<file path="src/rtl/cu_pkg.sv">
// Shared definitions for the UAZ control unit: opcodes, register-file write
// codes, sequencer states and next-PC select codes.
package cu_pkg;

   // Opcode field values (IR[15:12]); 4'h2..4'h7 are ALU operations
   localparam logic [3:0] OP_NOP   = 4'h0;
   localparam logic [3:0] OP_LDI   = 4'h1;
   localparam logic [3:0] OP_JMP   = 4'h8;
   localparam logic [3:0] OP_JZ    = 4'h9;
   localparam logic [3:0] OP_JNZ   = 4'hA;
   localparam logic [3:0] OP_CALL  = 4'hB;
   localparam logic [3:0] OP_RET   = 4'hC;
   localparam logic [3:0] OP_RSV_D = 4'hD;
   localparam logic [3:0] OP_RSV_E = 4'hE;
   localparam logic [3:0] OP_HALT  = 4'hF;

   // Register-file write select codes
   localparam logic [2:0] HAB_NONE = 3'b000;
   localparam logic [2:0] HAB_R0   = 3'b001;
   localparam logic [2:0] HAB_R7   = 3'b011;
   localparam logic [2:0] HAB_RX   = 3'b100;

   // Next-PC source chosen by the decoder during EXEC
   localparam logic [1:0] PCSEL_INC  = 2'd0;
   localparam logic [1:0] PCSEL_IMM  = 2'd1;
   localparam logic [1:0] PCSEL_RET  = 2'd2;
   localparam logic [1:0] PCSEL_HOLD = 2'd3;

   // Sequencer states; S_STEP is only reachable in single-step builds
   typedef enum logic [2:0] {
      S_FETCH,
      S_DECODE,
      S_EXEC,
      S_HALT,
      S_STEP
   } state_t;

   // ALU operations occupy opcodes 2..7; alu_op is the low three bits
   function automatic logic is_alu_op(input logic [3:0] op);
      return (op >= 4'h2) && (op <= 4'h7);
   endfunction

endpackage

</file>
<file path="src/rtl/cu_decoder.sv">
// Combinational instruction decoder: turns IR, the Z flag and PC into
// register-file write controls, ALU opcode and next-PC source. Every
// write-type output stays inactive unless exec_en is high.
module cu_decoder
   import cu_pkg::*;
(
   input  logic        exec_en,
   input  logic [15:0] ir,
   input  logic        z,
   input  logic [7:0]  pc,
   output logic [2:0]  hab,
   output logic [2:0]  rx,
   output logic [2:0]  ry,
   output logic [7:0]  dato,
   output logic [7:0]  pc_val,
   output logic [2:0]  alu_op,
   output logic [1:0]  pc_sel,
   output logic        z_we,
   output logic        halt
);

   logic [3:0] op;
   logic [7:0] imm;

   assign op  = ir[15:12];
   assign imm = ir[7:0];

   // Decode IR into control outputs; only EXEC produces non-idle values
   always_comb begin
      // NOTE: every output gets a default before any branch so no path can
      // leave one unassigned and infer a latch.
      hab    = HAB_NONE;
      rx     = ir[11:9];
      ry     = ir[8:6];
      dato   = 8'h00;
      pc_val = 8'h00;
      alu_op = 3'd0;
      pc_sel = PCSEL_INC;
      z_we   = 1'b0;
      halt   = 1'b0;

      if (exec_en) begin
         case (op)
            OP_LDI: begin
               hab  = HAB_RX;
               dato = imm;
            end
            OP_JMP:  pc_sel = PCSEL_IMM;
            OP_JZ:   pc_sel = z ? PCSEL_IMM : PCSEL_INC;
            OP_JNZ:  pc_sel = z ? PCSEL_INC : PCSEL_IMM;
            OP_CALL: begin
               hab    = HAB_R7;
               pc_val = pc + 8'd1;
               pc_sel = PCSEL_IMM;
            end
            OP_RET: begin
               // Return address lives in R7; point read port X at it
               rx     = 3'd7;
               pc_sel = PCSEL_RET;
            end
            OP_HALT: begin
               pc_sel = PCSEL_HOLD;
               halt   = 1'b1;
            end
            OP_NOP, OP_RSV_D, OP_RSV_E: pc_sel = PCSEL_INC;
            default: begin
               if (is_alu_op(op)) begin
                  hab    = HAB_R0;
                  alu_op = op[2:0];
                  z_we   = 1'b1;
               end
            end
         endcase
      end
   end

endmodule

</file>
<file path="src/rtl/control_unit.sv">
// Fetch/decode/execute sequencer for the 8-bit UAZ core. Owns PC, IR and
// the Z flag, reads a synchronous instruction ROM and drives the register
// file write controls and ALU opcode. Three cycles per instruction.
// Optional feature: define CU_SINGLE_STEP_EN to add the `step` input and a
// S_STEP wait state after every EXEC.
module control_unit
   import cu_pkg::*;
#(
   parameter logic [7:0] RESET_PC = 8'h00,
   parameter int         IW       = 16
)(
   input  logic          clk,
   input  logic          reset,
`ifdef CU_SINGLE_STEP_EN
   input  logic          step,
`endif
   output logic [7:0]    imem_addr,
   input  logic [IW-1:0] imem_data,
   input  logic          alu_zero,
   input  logic [7:0]    RX_DATO,
   output logic [2:0]    alu_op,
   output logic [2:0]    HAB,
   output logic [2:0]    RX,
   output logic [2:0]    RY,
   output logic [7:0]    DATO,
   output logic [7:0]    PC_VAL,
   output logic          halted
);

   state_t        state_q, state_d;
   logic [7:0]    pc_q, pc_d;
   logic [IW-1:0] ir_q, ir_d;
   logic          z_q, z_d;

   logic          exec_en;
   logic [1:0]    pc_sel;
   logic          z_we;
   logic          halt;

   // Reset overrides EXEC combinationally so no write strobe escapes in the
   // cycle reset is asserted.
   assign exec_en   = (state_q == S_EXEC) && !reset;
   assign imem_addr = pc_q;
   assign halted    = (state_q == S_HALT);

   cu_decoder u_decoder (
      .exec_en (exec_en),
      .ir      (ir_q),
      .z       (z_q),
      .pc      (pc_q),
      .hab     (HAB),
      .rx      (RX),
      .ry      (RY),
      .dato    (DATO),
      .pc_val  (PC_VAL),
      .alu_op  (alu_op),
      .pc_sel  (pc_sel),
      .z_we    (z_we),
      .halt    (halt)
   );

   // Next-state, PC, IR and Z computation
   always_comb begin
      state_d = state_q;
      pc_d    = pc_q;
      ir_d    = ir_q;
      z_d     = z_q;

      case (state_q)
         S_FETCH:  state_d = S_DECODE;
         S_DECODE: begin
            // ROM data for the address presented in FETCH is valid now
            ir_d    = imem_data;
            state_d = S_EXEC;
         end
         S_EXEC: begin
            case (pc_sel)
               PCSEL_INC: pc_d = pc_q + 8'd1;
               PCSEL_IMM: pc_d = ir_q[7:0];
               PCSEL_RET: pc_d = RX_DATO;
               default:   pc_d = pc_q;
            endcase
            if (z_we) begin
               z_d = alu_zero;
            end
            if (halt) begin
               state_d = S_HALT;
            end else begin
`ifdef CU_SINGLE_STEP_EN
               state_d = S_STEP;
`else
               state_d = S_FETCH;
`endif
            end
         end
         S_HALT:   state_d = S_HALT;
`ifdef CU_SINGLE_STEP_EN
         S_STEP:   state_d = step ? S_FETCH : S_STEP;
`endif
         default:  state_d = S_FETCH;
      endcase
   end

   // State registers with synchronous active-high reset
   always_ff @(posedge clk) begin
      // NOTE: sequential state uses non-blocking assignments so every flop
      // samples the pre-edge value regardless of statement order.
      if (reset) begin
         state_q <= S_FETCH;
         pc_q    <= RESET_PC;
         ir_q    <= '0;
         z_q     <= 1'b0;
      end else begin
         state_q <= state_d;
         pc_q    <= pc_d;
         ir_q    <= ir_d;
         z_q     <= z_d;
      end
   end

endmodule
</file>
<file path="config.mk">
export PLATFORM = ihp-sg13g2
export DESIGN_NAME = control_unit
export DESIGN_NICKNAME = d
export VERILOG_FILES = /design/src/rtl/cu_pkg.sv /design/src/rtl/cu_decoder.sv /design/src/rtl/control_unit.sv
export SDC_FILE = /design/constraint.sdc
export NUM_CORES = 1
export LEC_CHECK = 0
export BUFFER_PORTS_ARGS = -buffer_cell sg13g2_buf_2
export CAP_MARGIN = 5
export CORE_ASPECT_RATIO = 0.75
export CORE_MARGIN = 20
export CORE_UTILIZATION = 25
export DETAILED_ROUTE_END_ITERATION = 12
export HOLD_SLACK_MARGIN = 0.05
export PLACE_DENSITY_LB_ADDON = 0.15
export SYNTH_ARGS = -nofsm -noshare
export SYNTH_HDL_FRONTEND = slang
export SYNTH_HIERARCHICAL = 1
export SYNTH_SLANG_ARGS = --single-unit
export TNS_END_PERCENT = 30
</file>
<file path="constraint.sdc">
create_clock -name clk -period 1.53 [get_ports clk]
set_clock_uncertainty 0.1 [all_clocks]
set_input_delay 0.0765 -clock clk [delete_from_list [all_inputs] [get_ports clk]]
set_output_delay 0.0765 -clock clk [all_outputs]
set_load 0.01 [all_outputs]
</file>
<file path="ihp-sg13g2_excerpts/config.mk">
# From ihp-sg13g2/config.mk (excerpt)
# A value set with ?= is a default, which the design's own settings replace.
export DONT_USE_CELLS += \
sg13g2_lgcp_1 \
sg13g2_sighold \
sg13g2_slgcp_1 \
sg13g2_dfrbp_2
export IO_PLACER_V ?= Metal2
export IO_PLACER_H ?= Metal3
export MIN_ROUTING_LAYER    ?= Metal2
export MAX_ROUTING_LAYER    ?= Metal5
</file>
<file path="ihp-sg13g2_excerpts/tech.lef">
# From ihp-sg13g2/lef/sg13g2_tech.lef (excerpt)
LAYER Metal2
  TYPE ROUTING ;
  DIRECTION VERTICAL ;
  PITCH 0.48 ;
  WIDTH 0.20 ;
END Metal2
LAYER Metal3
  TYPE ROUTING ;
  DIRECTION HORIZONTAL ;
  PITCH 0.42 ;
  WIDTH 0.20 ;
END Metal3
LAYER Metal4
  TYPE ROUTING ;
  DIRECTION VERTICAL ;
  PITCH 0.48 ;
  WIDTH 0.20 ;
END Metal4
LAYER Metal5
  TYPE ROUTING ;
  DIRECTION HORIZONTAL ;
  PITCH 0.42 ;
  WIDTH 0.20 ;
END Metal5
# From ihp-sg13g2/lef/sg13g2_stdcell.lef (excerpt)
SITE CoreSite
  CLASS CORE ;
  SIZE 0.48 BY 3.78 ;
END CoreSite
</file>
<file path="ihp-sg13g2_excerpts/setRC.tcl">
# From ihp-sg13g2/setRC.tcl (excerpt)
# Resistance in kohm and capacitance in pF, per um of wire. Final timing uses extracted values instead.
set_layer_rc -layer Metal2 -resistance 2.53519E-03 -capacitance 1.69121E-04
set_layer_rc -layer Metal3 -resistance 1.54329E-03 -capacitance 1.82832E-04
set_layer_rc -layer Metal4 -resistance 6.31424E-04 -capacitance 1.66454E-04
set_layer_rc -layer Metal5 -resistance 6.84051E-04 -capacitance 8.57431E-05
set_wire_rc -signal -resistance 2.07259E-03 -capacitance 1.73072E-04
set_wire_rc -clock -resistance 2.48603E-03 -capacitance 1.44812E-04
</file>
<file path="ihp-sg13g2_excerpts/cells.lib">
/* Parts of the Liberty data used for synthesis and timing (excerpt, values as in the source).
   Cells: for some kinds of gate, the type with the most total area after synthesis of the first
   run. Some cells of the worst setup path after synthesis of the first run are included. Delay
   tables are given for some arcs of that path, cut to the rows and columns near its slews and
   loads. Where several tables fit an arc's edges, the slowest sets its delay; tables that set no
   delay on this path are left out. The other tables are samples, cut to their first index points.
   Other cells, attributes and tables are omitted. */
/* ihp-sg13g2/lib/sg13g2_stdcell_typ_1p20V_25C.lib */
library (sg13g2_stdcell_typ_1p20V_25C) {
  delay_model : table_lookup;
  capacitive_load_unit (1,pf);
  leakage_power_unit : "1pW";
  time_unit : "1ns";
  voltage_unit : "1V";
  nom_temperature : 25;
  nom_voltage : 1.2;
  operating_conditions (sg13g2_stdcell_typ_1p20V_25C) {
    process : 1;
    temperature : 25;
    voltage : 1.2;
  }
  lu_table_template (TIMING_DELAY_7x7ds1) {
    variable_1 : input_net_transition;
    variable_2 : total_output_net_capacitance;
  }
  power_lut_template (passive_POWER_7x1ds1) {
    variable_1 : input_transition_time;
  }
  cell (sg13g2_a21oi_1) {
    area : 9.072;
    cell_leakage_power : 114.477;
    pin (Y) {
      direction : "output";
      function : "!((A1*A2)+B1)";
      timing () {
        related_pin : "A1";
        timing_sense : negative_unate;
        timing_type : combinational;
        cell_fall (TIMING_DELAY_7x7ds1) {
          index_1 ("0.0186, 0.0966");
          index_2 ("0.001, 0.0234");
          values ( \
            "0.0394872, 0.134277", \
            "0.0686326, 0.176287" \
          );
        }
      }
    }
    pin (A1) {
      direction : "input";
      capacitance : 0.00301392;
      rise_capacitance : 0.00298592;
      fall_capacitance : 0.00304192;
    }
    pin (A2) {
      direction : "input";
      capacitance : 0.00304949;
      rise_capacitance : 0.00309582;
      fall_capacitance : 0.00300316;
    }
    pin (B1) {
      direction : "input";
      capacitance : 0.00287829;
      rise_capacitance : 0.0029488;
      fall_capacitance : 0.00280779;
    }
  }
  cell (sg13g2_buf_8) {
    area : 23.5872;
    pin (X) {
      direction : "output";
      function : "A";
      timing () {
        related_pin : "A";
        timing_sense : positive_unate;
        timing_type : combinational;
        cell_rise (TIMING_DELAY_7x7ds1) {
          index_1 ("0.0186, 0.0966");
          index_2 ("0.001, 0.1872");
          values ( \
            "0.0558704, 0.128711", \
            "0.0936785, 0.167695" \
          );
        }
      }
    }
    pin (A) {
      direction : "input";
      capacitance : 0.00856578;
      rise_capacitance : 0.00870885;
      fall_capacitance : 0.00842272;
    }
  }
  cell (sg13g2_dfrbpq_1) {
    area : 48.9888;
    cell_leakage_power : 510.516;
    pin (Q) {
      direction : "output";
      function : "IQ";
    }
    pin (CLK) {
      direction : "input";
      capacitance : 0.00276968;
      rise_capacitance : 0.00296935;
      fall_capacitance : 0.00253673;
      internal_power () {
        rise_power (passive_POWER_7x1ds1) {
          index_1 ("0.0186, 0.0966");
          values ( \
            "0.0110468, 0.0106605" \
          );
        }
      }
    }
    pin (D) {
      direction : "input";
      capacitance : 0.00141962;
      rise_capacitance : 0.00140953;
      fall_capacitance : 0.00142972;
    }
    pin (RESET_B) {
      direction : "input";
      capacitance : 0.00508666;
      rise_capacitance : 0.00509659;
      fall_capacitance : 0.00507838;
    }
    ff (IQ,IQN) {
      clear : "RESET_B'";
      clocked_on : "CLK";
      next_state : "D";
    }
  }
  cell (sg13g2_nand2_1) {
    area : 7.2576;
    cell_leakage_power : 81.2456;
    pin (Y) {
      direction : "output";
      function : "!(A*B)";
      timing () {
        related_pin : "A";
        timing_sense : negative_unate;
        timing_type : combinational;
        cell_rise (TIMING_DELAY_7x7ds1) {
          index_1 ("0.0186, 0.0966, 0.174");
          index_2 ("0.001, 0.0234, 0.039");
          values ( \
            "0.022718, 0.0868603, 0.130096", \
            "0.0437056, 0.129513, 0.174291", \
            "0.0541793, 0.163308, 0.213434" \
          );
        }
      }
    }
    pin (A) {
      direction : "input";
      capacitance : 0.00288593;
      rise_capacitance : 0.00292764;
      fall_capacitance : 0.00284422;
    }
    pin (B) {
      direction : "input";
      capacitance : 0.00297812;
      rise_capacitance : 0.00309603;
      fall_capacitance : 0.0028602;
    }
  }
  cell (sg13g2_nor2_1) {
    area : 7.2576;
    pin (Y) {
      direction : "output";
      function : "!(A+B)";
      timing () {
        related_pin : "A";
        timing_sense : negative_unate;
        timing_type : combinational;
        cell_rise (TIMING_DELAY_7x7ds1) {
          index_1 ("0.0186, 0.0966");
          index_2 ("0.001, 0.0234");
          values ( \
            "0.0419479, 0.172917", \
            "0.0656106, 0.20404" \
          );
        }
      }
    }
    pin (A) {
      direction : "input";
      capacitance : 0.00304068;
      rise_capacitance : 0.00301218;
      fall_capacitance : 0.00306918;
    }
    pin (B) {
      direction : "input";
      capacitance : 0.00291906;
      rise_capacitance : 0.00299277;
      fall_capacitance : 0.00284534;
    }
  }
  cell (sg13g2_o21ai_1) {
    area : 9.072;
    cell_leakage_power : 126.64;
    pin (Y) {
      direction : "output";
      function : "!((A1+A2)*B1)";
    }
    pin (A1) {
      direction : "input";
      capacitance : 0.00337155;
      rise_capacitance : 0.00346418;
      fall_capacitance : 0.00327892;
    }
    pin (A2) {
      direction : "input";
      capacitance : 0.0033406;
      rise_capacitance : 0.00352754;
      fall_capacitance : 0.00315366;
    }
    pin (B1) {
      direction : "input";
      capacitance : 0.00320963;
      rise_capacitance : 0.00329962;
      fall_capacitance : 0.00311964;
    }
  }
  cell (sg13g2_xor2_1) {
    area : 14.5152;
    pin (X) {
      direction : "output";
      function : "(A^B)";
      timing () {
        related_pin : "A";
        timing_sense : positive_unate;
        timing_type : combinational;
        when : "!B";
        cell_rise (TIMING_DELAY_7x7ds1) {
          index_1 ("0.0186, 0.0966, 0.174");
          index_2 ("0.001, 0.0234, 0.039");
          values ( \
            "0.0718354, 0.20564, 0.296091", \
            "0.108702, 0.241829, 0.332504", \
            "0.133612, 0.266107, 0.356604" \
          );
        }
      }
    }
    pin (A) {
      direction : "input";
      capacitance : 0.00574527;
      rise_capacitance : 0.00581365;
      fall_capacitance : 0.00567688;
    }
    pin (B) {
      direction : "input";
      capacitance : 0.00513561;
      rise_capacitance : 0.00521677;
      fall_capacitance : 0.00505445;
    }
  }
}
</file>
Word-level counts from Yosys, hierarchy flattened
Index checks and enable logic that the tools add are counted.
{ "totals": {"word_cells": 57, "inputBits": 27, "ff_bits": 28, "output_inout_bits": 37} }
{ "classes": {"order_cmp": 2, "add_sub_neg": 1, "muxes": 24, "n_eq_ne": 14, "n_reduce_logical": 12} }
{ "op_table": {"columns": ["operator", "count"], "rows": [
  ["$eq 4x4->1 const B", 8],
  ["$mux 8", 4],
  ["$pmux 8 s3", 1],
  ["$mux 3", 6],
  ["$pmux 2 s5", 1],
  ["$reduce_or 10->1", 1],
  ["$pmux 3 s3", 1],
  ["$add 8x1->8 const B", 1],
  ["$mux 1", 8],
  ["$pmux 2 s4", 1],
  ["$reduce_or 8->1", 1],
  ["$eq 3x2->1 const B", 2],
  ["$eq 4x1->1 const B", 1],
  ["$ge 4x2->1 const B", 1],
  ["$le 4x3->1 const B", 1],
  ["$logic_not 4->1", 1],
  ["$mux 2", 2],
  ["$reduce_and 2->1", 2],
  ["$eq 3x1->1 const B", 1],
  ["$logic_not 3->1", 1],
  ["$reduce_bool 3->1", 1],
  ["$eq 2x1->1 const B", 1],
  ["$eq 2x2->1 const B", 1],
  ["$logic_and 1x1->1", 2],
  ["3 further kinds", 3]
]} }

Logic depth before layout (Yosys ltp)
Gate-level depths: netlist of the first run.
{ "depth": {"word_depth": 7, "ltp_mapped": 12, "mapped_depth_nobuf": 9} }

Cells and area by module
Netlist of the first run, hierarchy kept.
{ "by_module_without_submodules": {"columns": ["module", "cells_per_inst", "area_per_inst_um2", "seq_area_each_um2", "n_inst"], "rows": [
  ["control_unit", 166, 2639.7, 1322.7, 1],
  ["cu_decoder", 63, 582.4, 0.0, 1]
]} }

Worst setup path after synthesis of the first run
Ideal clock, no wire load.
{ "synth_path": {"path_kind": "input to register", "startpoint": "input reset", "endpoint": "register pc_q[4], in the netlist imem_addr[4]", "stages": 12, "path_slack_ns": -0.091, "required_time_ns": 1.304, "arrival_time_ns": 1.395, "path_buffers": 4, "setup_time_ns": 0.126, "cell_sequence": "buf_1 buf_1 nor2_1 nand2_1 or4_1 nand2_1 buf_8 xor2_1 buf_4 nand3b_1 a21o_1 a21oi_1"} }
{ "synth_via": {"elab_chain_cells": 6, "word_cells_on_any_way": 9, "classes_between": "eq/ne: 2; mux: 2; reduce/logical: 5"} }
{ "synth_rtl": {"columns": ["element", "line", "source"], "rows": [
  ["from (decl)", "control_unit.sv:13", "input logic reset,"],
  ["$logic_not 1->1 *", "control_unit.sv:42", "assign exec_en = (state_q == S_EXEC) && !reset;"],
  ["$logic_and 1x1->1 *", "control_unit.sv:42", null],
  ["net exec_en", "control_unit.sv:35", "logic exec_en;"],
  ["$mux 2 *", "cu_decoder.sv:42", "if (exec_en) begin"],
  ["net pc_sel[1]", "control_unit.sv:36", "logic [1:0] pc_sel;"],
  ["$eq 2x2->1 (tied with other cells)", "control_unit.sv:77", "case (pc_sel)"],
  ["$reduce_bool 3->1 (no line)", null, null],
  ["$reduce_and 2->1 (no line)", null, null],
  ["to (signal assigned)", "control_unit.sv:115", "pc_q <= pc_d;"],
  ["to (decl)", "control_unit.sv:31", "logic [7:0] pc_q, pc_d;"]
]} }
The timed path passes the listed nets; every way through them passes the cells marked *.
A chain may end at the register's enable or synchronous reset.

Worst setup path after layout of the first run
{ "layout_path": {"startpoint": "register state_q[0]", "endpoint": "register pc_q[6], in the netlist imem_addr[6]"} }
{ "layout_via": {"elab_chain_cells": 6, "word_cells_on_any_way": 9, "classes_between": "eq/ne: 3; mux: 2; reduce/logical: 4"} }
{ "layout_rtl": {"columns": ["element", "line", "source"], "rows": [
  ["from (decl)", "control_unit.sv:30", "state_t state_q, state_d;"],
  ["from (signal assigned)", "control_unit.sv:114", "state_q <= state_d;"],
  ["$eq 3x2->1 *", "control_unit.sv:42", null],
  ["$logic_and 1x1->1 *", "control_unit.sv:42", null],
  ["net exec_en", "control_unit.sv:35", null],
  ["$mux 2 *", "cu_decoder.sv:42", null],
  ["net pc_sel[1]", "control_unit.sv:36", null],
  ["$eq 2x2->1 (tied with other cells)", "control_unit.sv:77", null],
  ["$reduce_bool 3->1 (no line)", null, null],
  ["$reduce_and 2->1 (no line)", null, null]
]} }
Marked as above.

The excerpt's cells in the synthesized netlist of the first run
{ "synth_cells_by_type": {"columns": ["cell", "count", "area_um2"], "rows": [
  ["dfrbpq_1", 27, 1322.7],
  ["a21oi_1", 33, 299.4],
  ["nand2_1", 39, 283.0],
  ["o21ai_1", 12, 108.9],
  ["nor2_1", 14, 101.6],
  ["buf_8", 3, 70.8],
  ["xor2_1", 3, 43.5],
  ["types not in the excerpt (23)", 98, 992.2],
  ["all cells", 229, 3222.1]
]} }

Slew, load and delay along the worst setup path after synthesis of the first run
Ideal clock, no wire load.
{ "synth_launch": {"path_kind": "input to register", "port_arrival_ns": 0.0765} }
{ "synth_arcs": {"columns": ["cell", "arc", "edge_in_out", "input_transition_ns", "output_load_pF", "arc_delay_ns", "t_out_ns"], "rows": [
  ["buf_1", "A -> X", "fall -> fall", 0.0000, 0.0274, 0.1086, 0.1851],
  ["buf_1", "A -> X", "fall -> fall", 0.0916, 0.0286, 0.1516, 0.3367],
  ["nor2_1", "A -> Y", "fall -> rise", 0.0958, 0.0114, 0.1294, 0.4661],
  ["nand2_1", "B -> Y", "rise -> fall", 0.1232, 0.0054, 0.0862, 0.5522],
  ["or4_1", "D -> X", "fall -> fall", 0.0540, 0.0116, 0.1934, 0.7457],
  ["nand2_1", "A -> Y", "fall -> rise", 0.0694, 0.0087, 0.0633, 0.8090],
  ["buf_8", "A -> X", "rise -> rise", 0.0593, 0.0271, 0.0859, 0.8949],
  ["xor2_1", "A -> X", "rise -> rise", 0.0288, 0.0114, 0.1385, 1.0334],
  ["buf_4", "A -> X", "rise -> rise", 0.1215, 0.0276, 0.1443, 1.1777],
  ["nand3b_1", "A_N -> Y", "rise -> rise", 0.0482, 0.0028, 0.0730, 1.2507],
  ["a21o_1", "A2 -> X", "rise -> rise", 0.0372, 0.0030, 0.0989, 1.3496],
  ["a21oi_1", "A1 -> Y", "rise -> fall", 0.0294, 0.0014, 0.0454, 1.3949]
]} }
{ "synth_path_end": {"arrival_time_ns": 1.3949, "required_time_ns": 1.3040, "path_slack_ns": -0.0910} }

==> results of run 1 <==
cell usage after synthesis (5+ instances only):
cell type,instances
a21o_1,10
o21ai_1,12
buf_1,10
nand2b_1,8
nor2_1,14
dfrbpq_1,27
nor2b_1,7
nand2_1,39
nand3_1,8
and2_1,10
or3_1,5
a21oi_1,33
a22oi_1,6
inv_1,10
worst max-delay path by stage:
| stage | from | cells past startpoint | slack (ps) | endpoint |
|---|---|---|---|---|
| floorplan | state_q[0]$_SDFF_PP0_ | 11 | -20 | imem_addr[4]$_SDFFE_PP0P_ |
| global placement | state_q[0]$_SDFF_PP0_ | 10 | 40 | imem_addr[6]$_SDFFE_PP0P_ |
| detailed placement | state_q[0]$_SDFF_PP0_ | 10 | -20 | imem_addr[6]$_SDFFE_PP0P_ |
| CTS | state_q[1]$_SDFF_PP0_ | 10 | 0.2 | imem_addr[6]$_SDFFE_PP0P_ |
| global route | state_q[1]$_SDFF_PP0_ | 10 | -90 | imem_addr[6]$_SDFFE_PP0P_ |
| finish | state_q[0]$_SDFF_PP0_ | 10 | 4 | imem_addr[6]$_SDFFE_PP0P_ |
metal layers:
metal   GRT usage  part of all wire  vias up
Metal1          -                 -     1061
Metal2      0.109              0.51      818
Metal3     0.0822              0.49        8
Metal4          0            0.0021        0
Metal5          0                 0        -
timing repair:
action | 4_1_cts | 5_1_grt
gates cloned | 0 | 0
resized for setup | 0 | 16
setup endpoints to repair | 3 | 23
setup buffers | 10 | 5
hold buffers | 17 | 0
hold endpoints to repair | 17 | 0
pin swaps | 1 | 6
worst max-delay path: stages, from the launching register on:
cell and delay [ps]:
dfrbpq_2 190, nand2b_1 100, nor2_2 80, nand2_1 80
or4_1 190, nand2_2 60, xor2_1 100, buf_2 130
or4_1 190, a21o_1 120, a21oi_1 70
state kept, by name, summed over array words and instances (netlist names):
register and cells:
imem_addr 8, ir_q 16, z_q 1, state_q 2
cell families after synthesis:
family	Yosys count
buffers and inverters	25
AOI/OAI and AO/OA	63
xor gates and xnor gates	5
DFF	27
other	1
and+or+nand+nor	108
layout make-up:
| cell class | count | area [um^2] | area share |
|---|---|---|---|
| multi-input combinational | 176 | 1690 | 0.367 |
| clock buffer | 6 | 79.8 | 0.0173 |
| sequential | 27 | 1330 | 0.289 |
| clock inverter | 1 | 5.44 | 0.00118 |
| tie | 27 | 196 | 0.0425 |
| timing repair buffer | 127 | 1240 | 0.270 |
| inverter | 10 | 59.9 | 0.0130 |
power by group:
part	switching [uW]	internal, uW
clock network	161	131
logic	89.2	91.9
registers	19.5	998
total	269	1220
metrics by stage:
| step | worst slack, ps | total power (uW) | std cells | hold WS (ps) |
|---|---|---|---|---|
| finish | 3.96 | 1490 | 374 | 79.9 |
| CTS | 0.172 | 1510 | 371 | 67.2 |
| global placement | 38.4 | 1180 | 337 | 148 |
| detailed placement | -15.9 | 1180 | 337 | 149 |
| global route | -89.2 | 1560 | 374 | 84.4 |
| floorplan | -23.4 | 1120 | 255 | 80.5 |
==> flow_metrics.tcl, run 1 <==
set metrics [dict create \
    grt_pass1_vias 2026 \
    p_leak_uw 0.501 \
    yosysTopAreaCellShare 0.411 \
    clk_latency_ps 200 \
    drive_above_1_share 0.249 \
    synth_cell_types 30 \
    endpoint_kind "register" \
    cts_tree "built" \
    routed_via_density 5.05 \
    worstHoldStart "RX_DATO[0]" \
    root_buffer "buf_4" \
    rrSetupSlack_ps 4 \
    cap_viol_max_count 0 \
    yosys.area_share.simple 0.299 \
    tns_ps 0 \
    wl_metal2_um 4160 \
    status "completed" \
    hold_class "in -> reg" \
    fin_area_um2 4610 \
    worst_slew_pin_slew_ps 335 \
    path_clk_slew_ps 60 \
    placed_cell_area_um2 4080 \
    rsz0062_at_grt "yes" \
    synth_mux_area_frac 0 \
    io_pins 64 \
    criticalPathCategory "reg -> reg" \
    grt.total_usage 0.0471 \
    min_path_cells 5 \
    fin_nets 401 \
    synth_compound_area_frac 0.195 \
    fin_crit_sh 0.997 \
    ant_nets 0 \
    fin_crit_ps 1530 \
    ys_seq_area_frac 0.411 \
    critical_path_arrival_ps 1500 \
    wire_per_inst_um 21.8 \
    htree_levels 2 \
    grt_pass1_wl_um 12700 \
    area_growth_pct 43.0 \
    row_count 25 \
    clock_sinks 27 \
    drv_fanout 0 \
    crit_required_ps 1510 \
    setup_viol_count_final 0 \
    antenna_found_initial 0 \
    power_density_nw_per_um2 324 \
    startpoint_type "register" \
    post-route-util 0.373 \
    first_iter_violations 83 \
    fp.dieH_um 138 \
    synth_xor_area_frac 0.0225 \
    die_area_um2 23700 \
    cp_max_fo 6 \
    drc 0 \
    firstDrtPassIters 4 \
    synth_largest_area_cell "dfrbpq_1" \
    route.metal3.wl_um 3980 \
    route.metal4.wl_um 17 \
    die-width_um 171 \
    num_tap_cells 0 \
    min_to "imem_addr[0]$_SDFFE_PP0P_" \
    wl_um 8150 \
    fmax_mhz 655 \
    max-vdd-ir-drop_mv 3.79 \
    cts_buffers 5 \
    diodes 0 \
    synthCells 229 \
    grt_remaining_overflow 0 \
    most-common-layout-cells "buf_2, nand2_1, buf_1" \
    hpwl_um 6570 \
    yosys-top-cells-area "dfrbpq_1, a21oi_1, nand2_1" \
    syn-cell-area_um2 3220 \
    slew_violations 0 \
    grt_max_degree 9 \
    hold_viol 0 \
    reg2regPathDepth 10 \
    initial_core_util 0.261 \
    yosysWarningCount 4 \
    max_slew_margin 0.867 \
    design.core.area_um2 12300 \
    layout_commonest_cell "buf_2" \
    synth_comb_area_leader "simple AND/OR/NAND/NOR gates" \
    place_congestion 0.497 \
    vias 1887 \
    clockBufferDepth 2 \
    ys_ff_latch 27 \
    avgSynthCellArea_um2 14.1 \
    reg2reg_from "state_q[0]$_SDFF_PP0_" \
    fillers 834 \
    io_buffer_count 63 \
    rr_endpoint "imem_addr[6]$_SDFFE_PP0P_" \
    synth_flop_cell "dfrbpq_1" \
]
No activity file was read; power rests on OpenSTA's default activity.
==> run 2, diff against run 1 <==
--- a/config.mk
+++ b/config.mk
@@ -7,7 +7,7 @@
 export LEC_CHECK = 0
 export BUFFER_PORTS_ARGS = -buffer_cell sg13g2_buf_2
 export CAP_MARGIN = 5
-export CORE_ASPECT_RATIO = 0.75
+export CORE_ASPECT_RATIO = 0.8
 export CORE_MARGIN = 20
 export CORE_UTILIZATION = 25
 export DETAILED_ROUTE_END_ITERATION = 12
==> run 2 against run 1 <==
Cell area down 2.3%. Count of clock-buffer cells in the layout up 1. Maximum frequency down 1.3%. Clock power up 2%. Worst hold slack better by 17 ps. Global-route usage down 0.12 points. The flow now finishes with violations (negative setup slack). Utilization down 1.2 points. Critical path type unchanged. Wire length down 0.45%.
==> flow_metrics.tcl, run 2 (same netlist as run 1, synthesis figures left out) <==
set metrics [dict create \
    clk_latency_ps 200 \
    regMostFlops "ir_q" \
    drive_above_1_share 0.239 \
    placed_cell_area_um2 4070 \
    setup_viol_count_final 4 \
    hpwl_um 6570 \
    power_density_nw_per_um2 333 \
    num_tap_cells 0 \
    wl_um 8120 \
    cp_common_cell "nand2_2" \
    root_buffer "buf_4" \
    crit_required_ps 1510 \
    status "complete, but fails checks" \
    wire_per_inst_um 22.3 \
    startpoint_type "register" \
    antenna_found_initial 0 \
    fillers 861 \
    design.core.area_um2 12500 \
    fmax_mhz 647 \
    grt_remaining_overflow 0 \
    multi_input_area_um2 1690 \
    p_sw_frac 0.181 \
    place_congestion 0.511 \
    row_count 26 \
    rsz0062_at_grt "yes" \
    first_iter_violations 76 \
    failed_checks "negative setup slack" \
    die-width_um 167 \
    pwr-share-clk 0.200 \
    reg2regPathDepth 10 \
    layout_commonest_cell "buf_2" \
    die_area_um2 23600 \
    fin_ws_ps -16.3 \
    grt_pass1_wl_um 12600 \
    critPathMaxStageDelay_ps 210 \
    area_growth_pct 39.7 \
    fin_nets 390 \
    fin_area_um2 4500 \
    ant_nets 0 \
    grt.total_usage 0.0459 \
    combPwrFrac 0.120 \
    clock_sinks 27 \
    cp_max_fo 5 \
    max-vdd-ir-drop_mv 3.90 \
    fin_crit_ps 1550 \
    initial_core_util 0.259 \
    routed_via_density 5.06 \
    cp_slowest_cell "or4_1" \
    cts_tree "built" \
    register_area_um2 1330 \
    worst_slew_pin_slew_ps 352 \
    endpoint_kind "register" \
    intPower_uw 1230 \
    cap_viol_max_count 0 \
    vias 1843 \
    p_sw_uw 272 \
    path_clk_slew_ps 50 \
    drv_fanout 0 \
    diodes 0 \
    grt_max_degree 9 \
    most-common-layout-cells "buf_2, nand2_1, a21oi_1" \
    largest_reg_flops 16 \
    htree_levels 2 \
    p_seq_frac 0.680 \
    io_pins 64 \
    path_cells "nand2b_2 -> nor2_2 -> nand2_2 -> or4_1 -> nand2_2 -> xor2_1 -> buf_2 -> nand3b_1 -> a21o_1 -> a21oi_2" \
    min_path_cells 3 \
    post-place-ws_ps 4.30 \
    grt_pass1_vias 1981 \
    clockBufferDepth 2 \
    drc 0 \
    critical_path_arrival_ps 1530 \
    fp.dieH_um 142 \
    fin_crit_sh 1.01 \
    cts_buffers 5 \
    p_leak_uw 0.510 \
    io_buffer_count 63 \
    criticalPathCategory "reg -> reg" \
    firstDrtPassIters 4 \
    hold_viol 0 \
    finalNonFillerCells 364 \
    slew_violations 0 \
    hold_class "in -> reg" \
    dp.cells 336 \
    max_slew_margin 0.860 \
    finalPower_uw 1500 \
]
[run 2: metal layers]
metal,wire [um],vias to the layer above,GRT usage
Metal5,0,-,0
Metal1,-,1042,-
Metal4,57,0,0
Metal2,4240,790,0.109
Metal3,3820,11,0.0783
[run 2: worst paths after layout]
| check | start | slack (ps) | end |
|---|---|---|---|
| setup / recovery | state_q[0]$_SDFF_PP0_ | -20 | imem_addr[4]$_SDFFE_PP0P_ |
| hold / removal | reset | 100 | ir_q[7]$_SDFFE_PP0P_ |
| setup reg to reg | state_q[0]$_SDFF_PP0_ | -20 | imem_addr[4]$_SDFFE_PP0P_ |
| hold reg to reg | ir_q[11]$_SDFFE_PP0P_ | 200 | ir_q[11]$_SDFFE_PP0P_ |
[run 2: worst max-delay path, delay by kind of cell (launching register included)]
family	cells	cell delay, ps
AOI/OAI and AO/OA	2	160
xor gates and xnor gates	1	210
buffers and inverters	1	150
DFF	1	190
and+or+nand+nor	6	620
[run 2: timing repair]
action	in CTS	in global routing
setup buffers	1	2
resized for setup	2	8
endpoints found under the setup margin	11	22
pin swaps	1	7
endpoints found under the hold margin	17	0
hold buffers	17	0
[run 2: power groups by stage]
stage	Clock [uW]	Sequential, uW	Combinational (uW)
floorplan	0	1030	87.2
global placement	0	1030	152
detailed placement	0	1030	153
CTS	313	1020	180
global route	335	1020	201
finish	299	1020	180
[run 2: stage by stage]
step | util | hold slack (ps) | TNS [ps]
final | 0.361 | 96.7 | -42.6
after global routing | 0.361 | 107 | -667
after CTS | 0.357 | 83.5 | 0
after detailed placement | 0.327 | 152 | 0
after global placement | 0.327 | 150 | 0
after floorplan | - | 80.5 | -63.8
[run 2: layout make-up]
cell class,instances,share of cell area
multi-input cells,176,0.375
flip-flops and latches,27,0.295
repair buffers,116,0.254
tie cells,27,0.0435
clock buffers,7,0.0193
inverters,10,0.0121
clock inverters,1,0.00121
==> run 3, diff against run 2 <==
==> constraint.sdc (replaced) <==
create_clock -name clk -period 1.53 [get_ports clk]
set_clock_uncertainty 0.1 [all_clocks]
set_input_delay 0.153 -clock clk [delete_from_list [all_inputs] [get_ports clk]]
set_output_delay 0.153 -clock clk [all_outputs]
set_load 0.01 [all_outputs]
==> run 3 against run 2 <==
The flow now finishes without violations. Register-to-register slack gained 60 ps. Critical endpoint is now DATO[3]. Global-route usage decreased by 0.10 points. Maximum frequency increased by 3.9%. Sequential power barely moved. Critical path depth shrank 2. Critical path type is now reg -> out.
==> flow_metrics.tcl, run 3 (same netlist as run 1, synthesis figures left out) <==
set metrics [dict create \
    die_area_um2 23600 \
    diodes 0 \
    setup_viol_count_final 0 \
    drive_above_1_share 0.245 \
    endpoint "DATO[3]" \
    vias 1855 \
    path_clk_slew_ps 60 \
    clk_latency_ps 200 \
    clock_sinks 27 \
    cap_viol_max_count 0 \
    layout_commonest_cell "buf_2" \
    die-width_um 167 \
    critPathMaxStageDelay_ps 190 \
    area_growth_pct 41.0 \
    criticalPathCategory "reg -> out" \
    first_iter_violations 68 \
    htree_levels 2 \
    routed_via_density 5.05 \
    post-place-ws_ps 30.3 \
    cp_slowest_cell "dfrbpq_2" \
    crit_required_ps 1280 \
    antenna_found_initial 0 \
    startpoint_type "register" \
    fin_ws_ps 41.3 \
    status "completed" \
    cts_tree "built" \
    drc 0 \
    largest_reg_flops 16 \
    worst_slew_pin_slew_ps 232 \
    fp.dieH_um 142 \
    register_area_um2 1330 \
    post-route-util 0.365 \
    row_count 26 \
    cp_max_fo 8 \
    fin_crit_sh 0.973 \
    rsz0062_at_grt "yes" \
    finalNonFillerCells 367 \
    cts_buffers 5 \
    tns_ps 0 \
    fillers 847 \
    dp.cells 335 \
    regMostFlops "ir_q" \
    hold_viol 0 \
    grt.total_usage 0.0448 \
    reg2reg_from "state_q[0]$_SDFF_PP0_" \
    hpwl_um 6440 \
    path_cells "nand2b_1 -> nor2_2 -> buf_1 -> nand2b_2 -> nor4_2 -> buf_8 -> and2_1 -> buf_2" \
    drv_fanout 0 \
    grt_pass1_wl_um 12200 \
    place_congestion 0.500 \
    root_buffer "buf_4" \
    max-vdd-ir-drop_mv 7.47 \
    p_leak_uw 0.508 \
    reg2regPathDepth 10 \
    power_density_nw_per_um2 329 \
    hold_class "in -> reg" \
    max_slew_margin 0.908 \
    wl_um 7890 \
    initial_core_util 0.259 \
    multi_input_area_um2 1690 \
    design.core.area_um2 12500 \
    rrSetupSlack_ps 40 \
    io_pins 64 \
    firstDrtPassIters 4 \
    fmax_mhz 672 \
    wl_metal2_um 4090 \
    most-common-layout-cells "buf_2, nand2_1, buf_1" \
    endpoint_kind "output pin" \
    route.metal4.wl_um 81 \
    ant_nets 0 \
    wire_per_inst_um 21.5 \
    critical_path_arrival_ps 1240 \
    grt_pass1_vias 1937 \
    fin_crit_ps 1490 \
    route.metal3.wl_um 3720 \
    rr_endpoint "imem_addr[3]$_SDFFE_PP0P_" \
    grt_max_degree 9 \
    grt_remaining_overflow 0 \
    finalPower_uw 1500 \
    num_tap_cells 0 \
    io_buffer_count 63 \
    fin_nets 394 \
    slew_violations 0 \
    crit_start "state_q[0]$_SDFF_PP0_" \
    clockBufferDepth 2 \
]
[run 3: worst min path at each step]
stage                           from                         to  depth (start not counted)
2_1_floorplan           imem_data[0]       ir_q[0]$_SDFFE_PP0P_                          2
3_3_place_gp   ir_q[11]$_SDFFE_PP0P_      ir_q[11]$_SDFFE_PP0P_                          2
3_5_place_dp   ir_q[10]$_SDFFE_PP0P_      ir_q[10]$_SDFFE_PP0P_                          2
4_1_cts                   RX_DATO[0]  imem_addr[0]$_SDFFE_PP0P_                          5
5_1_grt                        reset       ir_q[5]$_SDFFE_PP0P_                          3
6_report                       reset       ir_q[3]$_SDFFE_PP0P_                          3
[run 3: through the flow]
stage | instance area (um^2) | hold slack, ps
2_1_floorplan | 3430 | 155
4_1_cts | 4430 | 153
3_5_place_dp | 4060 | 189
5_1_grt | 4540 | 172
6_report | 4540 | 154
3_3_place_gp | 4060 | 186
[run 3: report_power, final]
group | switching [uW] | total (uW) | internal (uW)
registers | 19.8 | 1020 | 997
logic | 87.2 | 178 | 90.5
clock network | 170 | 301 | 131
[run 3: layout make-up]
type / instances / share of cell area
inverter: 10 / 0.0120
clock inverter: 1 / 0.00120
timing repair buffer: 120 / 0.261
tie: 27 / 0.0431
clock buffer: 6 / 0.0176
multi-input combinational: 176 / 0.373
sequential: 27 / 0.292
[run 3: worst max-delay path: cells and delay by family, from the launching register on]
kind	cells	cell delay, ps
buf+inv	3	310
simple gates	5	530
flops	1	190
[run 3: per-layer routing]
metal,part of all wire,global-route usage,vias up
Metal3,0.47,0.0770,9
Metal5,0,0,-
Metal4,0.010,0,0
Metal2,0.52,0.106,798
Metal1,-,-,1048
[run 3: what timing repair did]
action / CTS / global route
pin swaps: 0 / 6
setup buffers: 0 / 8
hold endpoints to repair: 17 / 0
gates resized for setup: 1 / 12
hold buffers: 17 / 0
endpoints found under the setup margin: 7 / 22
